--- config.mk ---
export PLATFORM = asap7
export DESIGN_NAME = sync_fifo
export DESIGN_NICKNAME = d
export VERILOG_FILES = /design/src/rtl/sync_fifo_pkg.sv /design/src/rtl/sync_fifo_mem.sv /design/src/rtl/sync_fifo.sv
export SDC_FILE = /design/constraint.sdc
export NUM_CORES = 1
export LEC_CHECK = 0
export BUFFER_PORTS_ARGS = -buffer_cell BUFx3_ASAP7_75t_R
export CORE_ASPECT_RATIO = 1.4
export CORE_UTILIZATION = 60
export CORNER = WC
export DETAILED_ROUTE_END_ITERATION = 8
export HOLD_SLACK_MARGIN = 12.0
export PLACE_DENSITY = 0.79
export SLEW_MARGIN = 25
export SYNTH_ARGS = -nofsm -noshare
export SYNTH_HDL_FRONTEND = slang
export SYNTH_SLANG_ARGS = --single-unit
export TNS_END_PERCENT = 100
--- constraint.sdc ---
# times in ps, capacitances in fF
create_clock -name clk -period 870 [get_ports clk]
set_input_delay 43.5 -clock clk [delete_from_list [all_inputs] [get_ports clk]]
set_output_delay 43.5 -clock clk [all_outputs]
set_load 3 [all_outputs]
--- src/rtl/sync_fifo_pkg.sv ---
// sync_fifo_pkg: shared constants and types for the sync_fifo slice.
//   FIFO_DATA_WIDTH : default word width in bits
//   FIFO_DEPTH      : default number of entries (power of two, >= 4)
//   fifo_word_t     : one word at the default width
package sync_fifo_pkg;

  localparam int FIFO_DATA_WIDTH = 8;
  localparam int FIFO_DEPTH      = 8;

  typedef logic [FIFO_DATA_WIDTH-1:0] fifo_word_t;

endpackage : sync_fifo_pkg

--- src/rtl/sync_fifo_mem.sv ---
// sync_fifo_mem: DEPTH x DATA_WIDTH register array used as FIFO storage.
// Contents are not reset.
//   clk     : write clock
//   wr_en   : write strobe (already qualified by the caller)
//   wr_addr : write entry index
//   wr_data : write word
//   rd_addr : read entry index
//   rd_data : combinational read of entry rd_addr
module sync_fifo_mem
  import sync_fifo_pkg::*;
#(
  parameter int DATA_WIDTH = FIFO_DATA_WIDTH,
  parameter int DEPTH      = FIFO_DEPTH,
  localparam int AW        = $clog2(DEPTH)
) (
  input  logic                  clk,
  input  logic                  wr_en,
  input  logic [AW-1:0]         wr_addr,
  input  logic [DATA_WIDTH-1:0] wr_data,
  input  logic [AW-1:0]         rd_addr,
  output logic [DATA_WIDTH-1:0] rd_data
);

  logic [DEPTH-1:0][DATA_WIDTH-1:0] mem;

  // One enable per entry; each entry is an independent register.
  for (genvar i = 0; i < DEPTH; i++) begin : g_entry
    always_ff @(posedge clk) begin
      if (wr_en && (wr_addr == AW'(i))) mem[i] <= wr_data;
    end
  end

  assign rd_data = mem[rd_addr];

endmodule : sync_fifo_mem

--- src/rtl/sync_fifo.sv ---
// sync_fifo: single-clock FIFO with full/empty and almost_full/almost_empty.
// Requests that would overflow/underflow are dropped without side effects.
// Optional macro SYNC_FIFO_ERR_FLAGS_EN adds sticky overflow/underflow outputs.
//   clk          : clock, rising edge
//   rst          : asynchronous active-low reset
//   wr_en        : write request, data_in sampled with it
//   data_in      : write word
//   rd_en        : read request
//   data_out     : registered read word, held until the next accepted read
//   full, empty  : count == DEPTH / count == 0
//   almost_full  : count >= DEPTH - AF_MARGIN
//   almost_empty : count <= AE_MARGIN
//   overflow     : (macro) sticky, wr_en while full
//   underflow    : (macro) sticky, rd_en while empty
module sync_fifo
  import sync_fifo_pkg::*;
#(
  parameter int DATA_WIDTH = FIFO_DATA_WIDTH,
  parameter int DEPTH      = FIFO_DEPTH,
  parameter int AF_MARGIN  = 1,
  parameter int AE_MARGIN  = 1
) (
  input  logic                  clk,
  input  logic                  rst,
  input  logic                  wr_en,
  input  logic [DATA_WIDTH-1:0] data_in,
  input  logic                  rd_en,
  output logic [DATA_WIDTH-1:0] data_out,
  output logic                  full,
  output logic                  empty,
  output logic                  almost_full,
  output logic                  almost_empty
`ifdef SYNC_FIFO_ERR_FLAGS_EN
  ,
  output logic                  overflow,
  output logic                  underflow
`endif
);

  localparam int AW = $clog2(DEPTH);
  localparam int CW = AW + 1;

  localparam logic [CW-1:0] CNT_FULL = CW'(DEPTH);
  localparam logic [CW-1:0] AF_TH    = CW'(DEPTH - AF_MARGIN);
  localparam logic [CW-1:0] AE_TH    = CW'(AE_MARGIN);

  logic [AW-1:0]         wr_ptr, rd_ptr;
  logic [CW-1:0]         count;
  logic                  wr_ok, rd_ok;
  logic [DATA_WIDTH-1:0] mem_rd_data;

  // Gating on the pre-edge flags gives the full/empty tie-break rules:
  // full+both takes only the read, empty+both takes only the write.
  assign wr_ok = wr_en && !full;
  assign rd_ok = rd_en && !empty;

  sync_fifo_mem #(
    .DATA_WIDTH (DATA_WIDTH),
    .DEPTH      (DEPTH)
  ) u_mem (
    .clk     (clk),
    .wr_en   (wr_ok),
    .wr_addr (wr_ptr),
    .wr_data (data_in),
    .rd_addr (rd_ptr),
    .rd_data (mem_rd_data)
  );

  always_ff @(posedge clk or negedge rst) begin
    if (!rst) begin
      wr_ptr   <= '0;
      rd_ptr   <= '0;
      count    <= '0;
      data_out <= '0;
    end else begin
      if (wr_ok) wr_ptr <= wr_ptr + AW'(1);
      if (rd_ok) begin
        rd_ptr   <= rd_ptr + AW'(1);
        data_out <= mem_rd_data;
      end
      case ({wr_ok, rd_ok})
        2'b10:   count <= count + CW'(1);
        2'b01:   count <= count - CW'(1);
        default: count <= count;
      endcase
    end
  end

  assign full         = (count == CNT_FULL);
  assign empty        = (count == '0);
  assign almost_full  = (count >= AF_TH);
  assign almost_empty = (count <= AE_TH);

`ifdef SYNC_FIFO_ERR_FLAGS_EN
  always_ff @(posedge clk or negedge rst) begin
    if (!rst) begin
      overflow  <= 1'b0;
      underflow <= 1'b0;
    end else begin
      if (wr_en && full)  overflow  <= 1'b1;
      if (rd_en && empty) underflow <= 1'b1;
    end
  end
`endif

endmodule : sync_fifo

[Yosys cells after proc, flatten, opt, wreduce, memory -nomap -nowiden]
Index checks and enable logic that the tools add are counted.
Word-level totals
  register bits after elaboration: 82
  bits of input ports: 12
  output and inout bits: 12
Operators by class
  add/sub/neg operators: 4
  order comparisons: 3
  eq/ne operators: 10
  multiplexer cells: 3
  reductions and logical operators: 15
Operators with widths (count)
  $bmux W8 S3: 1
  $eq A3 B3 Y1 const B: 4
  $logic_and A1 B1 Y1: 10
  $mux W8: 1
  $pmux W4 S2: 1
  $add A3 B1 Y3 const B: 2
  $eq A3 B2 Y1 const B: 2
  $add A4 B1 Y4 const B: 1
  $eq A4 B4 Y1 const B: 1
  $ge A4 B3 Y1 const B: 1
  $le A4 B1 Y1 const B: 1
  $logic_not A4 Y1: 1
  $lt A3 B4 Y1 const B: 1
  $sub A4 B1 Y4 const B: 1
  $eq A3 B1 Y1 const B: 1
  $logic_not A3 Y1: 1
  $eq A2 B1 Y1 const B: 1
  $eq A2 B2 Y1 const B: 1
  $logic_not A1 Y1: 2
  $reduce_bool A2 Y1: 1

[Longest topological paths before layout]
Gate-level depths: netlist (run 1).
  word-level depth: 5
  mapped depth: 8
  depth with buffers taken out: 4

[By module]
Synthesis (run 1) repeated with hierarchy kept, for this count alone.
Second synthesis, totals
  cell total of the unflattened synthesis: 429
  area, all modules: 57.664 um^2
Modules (own cells, without submodules)
  sync_fifo_mem: times used 1, cells each 337, area each 43.755 um^2
  sync_fifo: times used 1, cells each 92, area each 13.909 um^2

[Worst setup path before layout (run 1)]
No wires, ideal clock.
  path type: register to register
  start point: reg count[0]
  end point: reg rd_ptr[1]
  arrival time: 334.9 ps
  data required time: 836.7 ps
  slack: 501.9 ps
  cell stages (with the launch flop): 9
  path buffers: 4
  clock period less this slack: 368.1 ps
  cell sequence: DFFASRHQNx1 -> BUFx6f -> AND4x1 -> BUFx6f -> OR2x6 -> BUFx12f -> BUFx12f -> OAI21x1 -> AND2x4
Between the ends
  cells in the longest elaborated chain, start to end: 3
RTL lines
  start, declared: line sync_fifo.sv:48  | logic [CW-1:0] count;
  start signal, assigned: line sync_fifo.sv:82  | 2'b10: count <= count + CW'(1);
  start signal, assigned: line sync_fifo.sv:83  | 2'b01: count <= count - CW'(1);
  start signal, assigned: line sync_fifo.sv:84  | default: count <= count;
  $logic_not A4 Y1: line sync_fifo.sv:90  | assign empty = (count == '0);
  net empty: line sync_fifo.sv:30  | output logic empty,
  $logic_not A1 Y1: line sync_fifo.sv:55  | assign rd_ok = rd_en && !empty;
  $logic_and A1 B1 Y1: line sync_fifo.sv:55
  end signal, assigned: line sync_fifo.sv:78  | rd_ptr <= rd_ptr + AW'(1);
  end, declared: line sync_fifo.sv:47  | logic [AW-1:0] wr_ptr, rd_ptr;
The timed path passes the listed nets, and every way through them passes these cells.
A chain may end at the register's enable or synchronous reset.

[Worst setup path after layout (run 1)]
  start point: reg count[0]
  end point: reg u_mem.mem[60] (netlist name)
Between the ends
  cells in the longest elaborated chain, start to end: 4
RTL lines
  $eq A4 B4 Y1: line sync_fifo.sv:89  | assign full = (count == CNT_FULL);
  $logic_not A1 Y1: line sync_fifo.sv:54  | assign wr_ok = wr_en && !full;
  $logic_and A1 B1 Y1: line sync_fifo.sv:54
  $logic_and A1 B1 Y1: line sync_fifo_mem.sv:29  | if (wr_en && (wr_addr == AW'(i))) mem[i] <= wr_data;
  end signal, assigned by index: line sync_fifo_mem.sv:29
  end, declared: line sync_fifo_mem.sv:24  | logic [DEPTH-1:0][DATA_WIDTH-1:0] mem;
Every way passes these cells.

==> results of run 1 <==
[routing by layer]
layer / global-route usage (%) / routed length, um
M6: 0 / 0
M2: 21.3 / 429
M4: 2.78 / 84
M5: 2.35 / 17
M3: 20.4 / 595
M7: 0 / 0
[worst reg2reg max path, stage delays in order (launching register included)]
cell and delay, ps:
DFFASRHQNx1 149, NAND2x1 53, OA31x2 136, AND3x1 120, OA21x2 53
[flip-flops by register name, indices dropped and copies added (netlist names)]
register   count
rd_ptr         3
count          4
u_mem.mem     64
wr_ptr         3
data_out       8
[layout make-up]
class | instances | area [um2]
Clock buffer | 14 | 2.03
Clock inverter | 2 | 0.146
Fill cell | 597 | 34.3
Inverter | 82 | 3.59
Multi-Input combinational cell | 279 | 29.2
Sequential cell | 82 | 25.5
Tap cell | 88 | 2.57
Tie cell | 18 | 0.787
Timing Repair Buffer | 38 | 3.25
[metrics by stage]
step / instances / hold slack, ps / util (%) / setup slack (ps)
6_report: 603 / 24.8 / 66.2 / 339
5_1_grt: 603 / 21.8 / 66.2 / 323
4_1_cts: 601 / 24.3 / 65.9 / 345
3_5_place_dp: 574 / 55.5 / 63.0 / 349
3_3_place_gp: 574 / 54.8 / 63.0 / 360
2_1_floorplan: 496 / 15.3 / - / 502
[report_power, final]
group | switching, mW | internal, mW
clock | 0.0296 | 0.0357
combinational | 0.116 | 0.116
sequential | 0.0291 | 0.166
total | 0.175 | 0.318
[path summary, 6_finish.rpt]
kind	end	cells past startpoint	start	slack, ps
max	u_mem.mem[60]$_DFFE_PP_	4	count[0]$_DFFE_PN0P_	339
max reg2reg	u_mem.mem[60]$_DFFE_PP_	4	count[0]$_DFFE_PN0P_	339
min reg2reg	u_mem.mem[22]$_DFFE_PP_	2	u_mem.mem[22]$_DFFE_PP_	98
min	count[3]$_DFFE_PN0P_	4	rst	25
min in group clk	count[3]$_DFFE_PN0P_	4	rd_en	34
max in group asynchronous	data_out[0]$_DFFE_PN0P_	4	rst	804
[cells in the final DEF, fill, tap and decap left out, types with 4 or more instances in the layout]
cell,count
OR3x1,8
NOR2x1,20
BUFx4,9
DFFHQNx1,64
AND3x1,4
BUFx3,24
NAND2x1,29
TIEHIx1,18
OR4x1,34
OA21x2,36
OA211x2,17
INVx1,82
AO21x1,45
OA31x2,9
AND2x2,5
AO21x2,20
AND4x1,33
DFFASRHQNx1,18
BUFx2,11
[what timing repair did]
action | CTS | global route
hold endpoints to repair | 43 | 0
setup endpoints to repair | 0 | 0
hold buffers | 11 | 0
[kinds of logic after synthesis]
group	count (synthesis)	share of synthesized area, %
flops	82	41.2
buf+inv	117	11.6
other cells	1	0.0707
compound gates	130	22.7
simple gates	142	22.6
xor+xnor	7	1.88
==> results.yml, run 1 <==
worst_setup_path:
  worstSetupPathType: "reg -> reg"
  worstPathArrival_ps: 605
  cpMaxStageDelayCell: "DFFASRHQNx1"
  cpPeakStageDelay_ps: 149
  cp_num_buf_inv: 0
  end_kind: "flop"
  cp_top_family: "compound AO/OA/AOI/OAI gates"
  critical_path.max_fanout: 41
  cp.required_ps: 943
  worstSetupStartpointType: "flop"
  crit_chain: "NAND2x1 > OA31x2 > AND3x1 > OA21x2"
global_route:
  grt_pass1_wl_um: 1800
  grt_max_degree: 68
  grt_usage_pct: 9.67
  grt_pass1_vias: 3652
  grt_overflow: 0
power_and_ir_drop:
  finalPower_uw: 494
  vdd_drop_max_uv: 2940
  p_leak_nw: 702
  power.density_nw_per_um2: 7360
cts:
  cts_buffers: 9
  clock_sinks: 82
  post-cts-setup-buffer-count: 0
  clk_path_buf_depth: 2
  path_clk_slew_ps: 38
  ctsResizeCount: 0
  cts_tree: "built"
  clk_latency_ps: 95
  cts-root-buf: "BUFx4"
  htreeDepth: 3
synth:
  ys_async_sr_fraction_pct: 22.0
  synth_cells: 479
  ys_warn_count: 1
  avgSynthCellArea_um2: 0.129
  synth.most_common_cell: "INVx1"
  synth.ff_latch_count: 82
  synth-main-ff-cell: "DFFHQNx1"
  synth.distinct_cells: 31
  synthTopCellsByCount: "INVx1 (82), DFFHQNx1 (64), AO21x1 (45)"
  netlist_area_um2: 61.9
  ys_seq_area_share_pct: 41.2
  synth_top_area_share_pct: 30.1
  yosysTopAreaCell: "DFFHQNx1"
  ys_top_cells_by_area: "DFFHQNx1 (30%), DFFASRHQNx1 (11%), AO21x1 (6.4%)"
place:
  portBuffers: 23
  place_hpwl_um: 783
  place_area_um2: 63.9
  gp_congestion: 0.521
timing:
  clock_skew_ps: 7.31
  clock.fmax_ghz: 1.88
  rsz0062_at_grt: "false"
  tns_ps: 0
  finalMaxSlewViolations: 0
  setup_viol: 0
  max_slew_margin_pct: 29.3
  tightest_slew_ps: 226
  fin_crit_sh_pct: 61.1
  hold_violations: 0
  fin_crit_ps: 531
run:
  max_cap_violations: 0
final_layout:
  design_area_um2: 67.1
  diodes: 0
  drive_above_1_share_pct: 30.1
  nNetsFinal: 522
  syn2layout_area_growth_pct: 8.34
floorplan:
  dieArea_um2: 148
  start_util_pct: 61.1
  core_um2: 101
  die_height_um: 14.0
  die_w_um: 10.6
  boundaryPins: 24
  num_rows: 44
drt:
  drtIter0Drc: 66
  vias_per_cell: 6.85
  drc: 0
  wl_per_cell_um: 1.87
  drtAntennaViolNets: 0
  routed_wl_um: 1130
  vias: 4131
  first_pass_iters: 3
hold_path:
  hold_class: "in -> async"
run_status:
  status: "complete, no violations"
(Power assumes the default switching activity.)
==> run 2, diff against run 1 <==
--- a/config.mk
+++ b/config.mk
@@ -7,11 +7,11 @@
 export LEC_CHECK = 0
 export BUFFER_PORTS_ARGS = -buffer_cell BUFx3_ASAP7_75t_R
 export CORE_ASPECT_RATIO = 1.4
-export CORE_UTILIZATION = 60
+export CORE_UTILIZATION = 55
 export CORNER = WC
 export DETAILED_ROUTE_END_ITERATION = 8
 export HOLD_SLACK_MARGIN = 12.0
-export PLACE_DENSITY = 0.79
+export PLACE_DENSITY = 0.77
 export SLEW_MARGIN = 25
 export SYNTH_ARGS = -nofsm -noshare
 export SYNTH_HDL_FRONTEND = slang
==> constraint.sdc (replaced) <==
# times in ps, capacitances in fF
create_clock -name clk -period 450 [get_ports clk]
set_input_delay 22.5 -clock clk [delete_from_list [all_inputs] [get_ports clk]]
set_output_delay 22.5 -clock clk [all_outputs]
set_load 3 [all_outputs]
==> results.yml, run 2 (synthesis gave the netlist of run 1 again) <==
run_status:
  status: "complete, no violations"
power_and_ir_drop:
  pwr-share-seq_pct: 39.4
  clockPowerShare_pct: 11.9
  finalPower_uw: 959
  power.density_nw_per_um2: 14000
  p_leak_nw: 721
  power.switching_uw: 340
  swShare_pct: 35.5
  combPwrFrac_pct: 48.6
  vdd_drop_max_uv: 3420
  intPower_uw: 618
final_layout:
  largest-register: "u_mem.mem"
  drive_above_1_share_pct: 31.6
  fill_cells: 598
  design_area_um2: 68.2
  top_regs: "u_mem.mem x64, data_out x8, count x4"
  layout_common_cells: "INVx1 (82), DFFHQNx1 (64), AO21x1 (45)"
  multi_input_area_um2: 29.2
  register_area_um2: 25.5
  syn2layout_area_growth_pct: 10.2
  final_common_cell: "INVx1"
  diodes: 0
  largest_reg_flops: 64
  nNetsFinal: 533
timing:
  fin_crit_ps: 427
  rsz0062_at_grt: "false"
  finalMaxSlewViolations: 0
  clock_skew_ps: 8.69
  holdWs_ps: 17.3
  clock.fmax_ghz: 2.34
  hold_violations: 0
  tightest_slew_ps: 126
  tns_ps: 0
  max_slew_margin_pct: 60.7
  setup_viol: 0
  fin_crit_sh_pct: 94.8
worst_setup_path:
  ff2ff_path_depth: 5
  reg2reg_slack_ps: 23
  end_kind: "flop"
  r2r_end: "u_mem.mem[33]$_DFFE_PP_"
  r2r-start: "count[2]$_DFFE_PN0P_"
  worstSetupStartpointType: "flop"
  worstSetupPathType: "reg -> reg"
  cp.required_ps: 523
  critical_path.max_fanout: 37
  worstPathArrival_ps: 500
place:
  place_area_um2: 64.9
  gp_congestion: 0.546
  portBuffers: 23
  place_hpwl_um: 806
drt:
  m2_length_um: 454
  drtIter0Drc: 32
  m3_length_um: 591
  vias: 4257
  wl_per_cell_um: 1.89
  drtAntennaViolNets: 0
  vias_per_cell: 6.89
  routed-wl-m4_um: 88
  drc: 0
  first_pass_iters: 4
  routed_wl_um: 1170
global_route:
  grt_max_degree: 66
  grt_overflow: 0
  grt_usage_pct: 9.08
  grt_pass1_wl_um: 1850
  grt_pass1_vias: 3762
floorplan:
  num_rows: 46
  boundaryPins: 24
  die_height_um: 14.6
  start_util_pct: 55.9
  core_um2: 111
  die_w_um: 11.0
  dieArea_um2: 160
hold_path:
  holdPathEnd: "u_mem.mem[3]$_DFFE_PP_"
  hold_class: "in -> reg"
  whs_path_depth: 4
  hold_start: "data_in[3]"
cts:
  clk_path_buf_depth: 2
  path_clk_slew_ps: 39
  cts-root-buf: "BUFx4"
  clk_latency_ps: 94
  clock_sinks: 82
  cts_tree: "built"
  htreeDepth: 3
  cts_buffers: 9
run:
  max_cap_violations: 0
run 2: cell count changes in the layout (fill, tap and decap cells not counted):
cell     previous run  this run
BUFx12f             0         2
BUFx10              1         3
BUFx2              11        21
BUFx24              1         0
BUFx8               2         0
BUFx4f              3         2
BUFx6f              0         3
INVx3               2         0
run 2: repair_timing:
item,in CTS,in global routing
endpoints found under the hold margin,62,0
resized for setup,0,0
setup buffers,0,0
hold buffers,13,0
run 2: how the worst max path moves through the flow:
stage                     cells past startpoint                       to            startpoint  slack [ps]
final                                         5  u_mem.mem[33]$_DFFE_PP_  count[2]$_DFFE_PN0P_          23
after global routing                          5  u_mem.mem[32]$_DFFE_PP_  count[2]$_DFFE_PN0P_          15
after CTS                                     5  u_mem.mem[33]$_DFFE_PP_  count[2]$_DFFE_PN0P_          28
after detailed placement                      5  u_mem.mem[33]$_DFFE_PP_  count[2]$_DFFE_PN0P_          34
after global placement                        5  u_mem.mem[33]$_DFFE_PP_  count[2]$_DFFE_PN0P_          43
after floorplan                               8    rd_ptr[1]$_DFFE_PN0P_  count[0]$_DFFE_PN0P_          82
run 2: cell type report:
class,instances,share of cell area [%]
timing repair buffer,49,6.69
multi-input combinational,279,42.8
tap,92,3.93
tie,18,1.15
clock buffer,16,2.80
sequential,82,37.4
inverter,82,5.26
run 2: power groups by stage:
stage	clock (mW)	sequential (mW)	combinational, mW
after floorplan	0	0.367	0.422
after global placement	0	0.384	0.446
after detailed placement	0	0.385	0.451
after CTS	0.115	0.378	0.454
after global routing	0.120	0.383	0.487
final	0.114	0.378	0.466
run 2: routing by layer:
layer  GRT usage, %  share of wire [%]
M6                0                  0
M5             3.01                2.9
M3             18.8                 51
M2             20.2                 39
M4             1.98                7.5
M7                0                  0
run 2: worst max-delay path: stages (launching register included):
cell and delay (ps):
DFFASRHQNx1 135, INVx1 41, OA31x2 67, BUFx6f 59, AND3x4 62, OA21x2 37
run 2: through the flow:
step | cells | setup slack, ps | utilization, %
final | 618 | 23.3 | 61.7
after global routing | 618 | 15.2 | 61.7
after CTS | 616 | 27.6 | 61.2
after detailed placement | 587 | 34.1 | 58.6
after global placement | 587 | 43.4 | 58.6
after floorplan | 496 | 81.9 | -
==> run 3, diff against run 2 <==
--- a/config.mk
+++ b/config.mk
@@ -7,11 +7,13 @@
 export LEC_CHECK = 0
 export BUFFER_PORTS_ARGS = -buffer_cell BUFx3_ASAP7_75t_R
 export CORE_ASPECT_RATIO = 1.4
+export CORE_MARGIN = 2
 export CORE_UTILIZATION = 55
 export CORNER = WC
 export DETAILED_ROUTE_END_ITERATION = 8
 export HOLD_SLACK_MARGIN = 12.0
-export PLACE_DENSITY = 0.77
+export PLACE_DENSITY = 0.78
+export SKIP_CTS_REPAIR_TIMING = 1
 export SLEW_MARGIN = 25
 export SYNTH_ARGS = -nofsm -noshare
 export SYNTH_HDL_FRONTEND = slang
==> results.yml, run 3 (synthesis gave the netlist of run 1 again) <==
final_layout:
  layout_common_cells: "INVx1 (82), DFFHQNx1 (64), AO21x1 (45)"
  final_common_cell: "INVx1"
  drive_above_1_share_pct: 31.8
  fill_cells: 588
  syn2layout_area_growth_pct: 9.16
  largest_reg_flops: 64
  diodes: 0
  post-route-util_pct: 62.4
  largest-register: "u_mem.mem"
  top_regs: "u_mem.mem x64, data_out x8, count x4"
  nNetsFinal: 535
worst_setup_path:
  critical_path.max_fanout: 13
  reg2reg_slack_ps: 39
  worstSetupPathType: "reg -> reg"
  crit_chain: "BUFx2 > AND2x4 > AO31x2 > BUFx2 > OR4x1 > OA21x2"
  cp.required_ps: 539
  worstSetupStartpointType: "flop"
  cpPeakStageDelay_ps: 102
  crit_top_cell: "BUFx2"
  cpMaxStageDelayCell: "DFFASRHQNx1"
  worstPathArrival_ps: 500
  end_kind: "flop"
cts:
  cts_buffers: 9
  cts_tree: "built"
  cts-root-buf: "BUFx4"
  path_clk_slew_ps: 36
  clk_path_buf_depth: 2
  clk_latency_ps: 93
  htreeDepth: 3
  clock_sinks: 82
timing:
  clock.fmax_ghz: 2.43
  tns_ps: 0
  finalMaxSlewViolations: 0
  fin_crit_sh_pct: 91.4
  max_slew_margin_pct: 40.1
  setup_viol: 0
  tightest_slew_ps: 192
  clock_skew_ps: 5.81
  fin_crit_ps: 411
  rsz0062_at_grt: "false"
  hold_violations: 0
floorplan:
  die_height_um: 16.6
  num_rows: 45
  start_util_pct: 57.2
  core_um2: 108
  boundaryPins: 24
  dieArea_um2: 215
  die_w_um: 13.0
drt:
  drtAntennaViolNets: 0
  routed.top_layer: "M5"
  drc: 0
  vias: 4248
  m3_length_um: 634
  routed_wl_um: 1200
  routed-wl-m4_um: 109
  drtIter0Drc: 172
  wl_per_cell_um: 1.95
  m2_length_um: 436
  vias_per_cell: 6.87
  first_pass_iters: 3
power_and_ir_drop:
  p_leak_nw: 703
  vdd_drop_max_uv: 5390
  power.density_nw_per_um2: 13900
  finalPower_uw: 937
run_status:
  status: "complete, no violations"
place:
  portBuffers: 23
  place_hpwl_um: 829
  gp_congestion: 0.548
global_route:
  grt_pass1_vias: 3924
  grt_pass1_wl_um: 1890
  grt_overflow: 0
  grt_max_degree: 68
  grt_usage_pct: 6.72
hold_path:
  hold_class: "in -> reg"
run:
  max_cap_violations: 0
run 3: through the flow:
stage          std cells  hold WS (ps)  cell area (um2)  setup WS, ps
5_1_grt              618          13.8             67.6          27.9
2_1_floorplan        496         -5.75             62.7          81.9
3_5_place_dp         587          35.0             64.8          46.9
6_report             618          17.2             67.6          38.8
4_1_cts              603         -73.3             66.5          41.4
3_3_place_gp         587          33.5             64.8          53.4
run 3: layout make-up:
class / instances / area (um2) / area share, %
timing repair buffer: 51 / 4.23 / 6.26
sequential: 82 / 25.5 / 37.7
tap: 90 / 2.62 / 3.88
inverter: 82 / 3.59 / 5.31
multi-input combinational: 279 / 29.2 / 43.2
clock buffer: 15 / 1.57 / 2.33
clock inverter: 1 / 0.0729 / 0.108
tie: 18 / 0.787 / 1.17
run 3: power breakdown:
group,leakage [nW],switching (mW),total [mW],internal [mW]
clock,26.8,0.0541,0.102,0.0474
sequential,242,0.0499,0.372,0.322
combinational,433,0.235,0.463,0.228
total,703,0.339,0.937,0.598
run 3: critical path, delay by kind of cell (launching register included):
| family | cells | cell delay [ps] |
|---|---|---|
| buffers and inverters | 2 | 118 |
| and+or+nand+nor | 2 | 104 |
| DFF | 1 | 102 |
| AOI/OAI and AO/OA | 2 | 80 |
run 3: routing by layer:
metal / track usage [%] / vias up
M6: 0 / 0
M2: 15.0 / 2340
M1: - / 1694
M4: 1.88 / 18
M3: 13.8 / 196
M7: 0 / -
M5: 1.92 / 0
run 3: final timing paths:
path / from / to / cells after the start
max in group asynchronous: rst / data_out[0]$_DFFE_PN0P_ / 5
max: count[0]$_DFFE_PN0P_ / u_mem.mem[49]$_DFFE_PP_ / 6
max reg2reg: count[0]$_DFFE_PN0P_ / u_mem.mem[49]$_DFFE_PP_ / 6
min: data_in[6] / u_mem.mem[22]$_DFFE_PP_ / 4
min reg2reg: u_mem.mem[22]$_DFFE_PP_ / u_mem.mem[22]$_DFFE_PP_ / 2
min in group asynchronous: rst / wr_ptr[1]$_DFFE_PN0P_ / 5
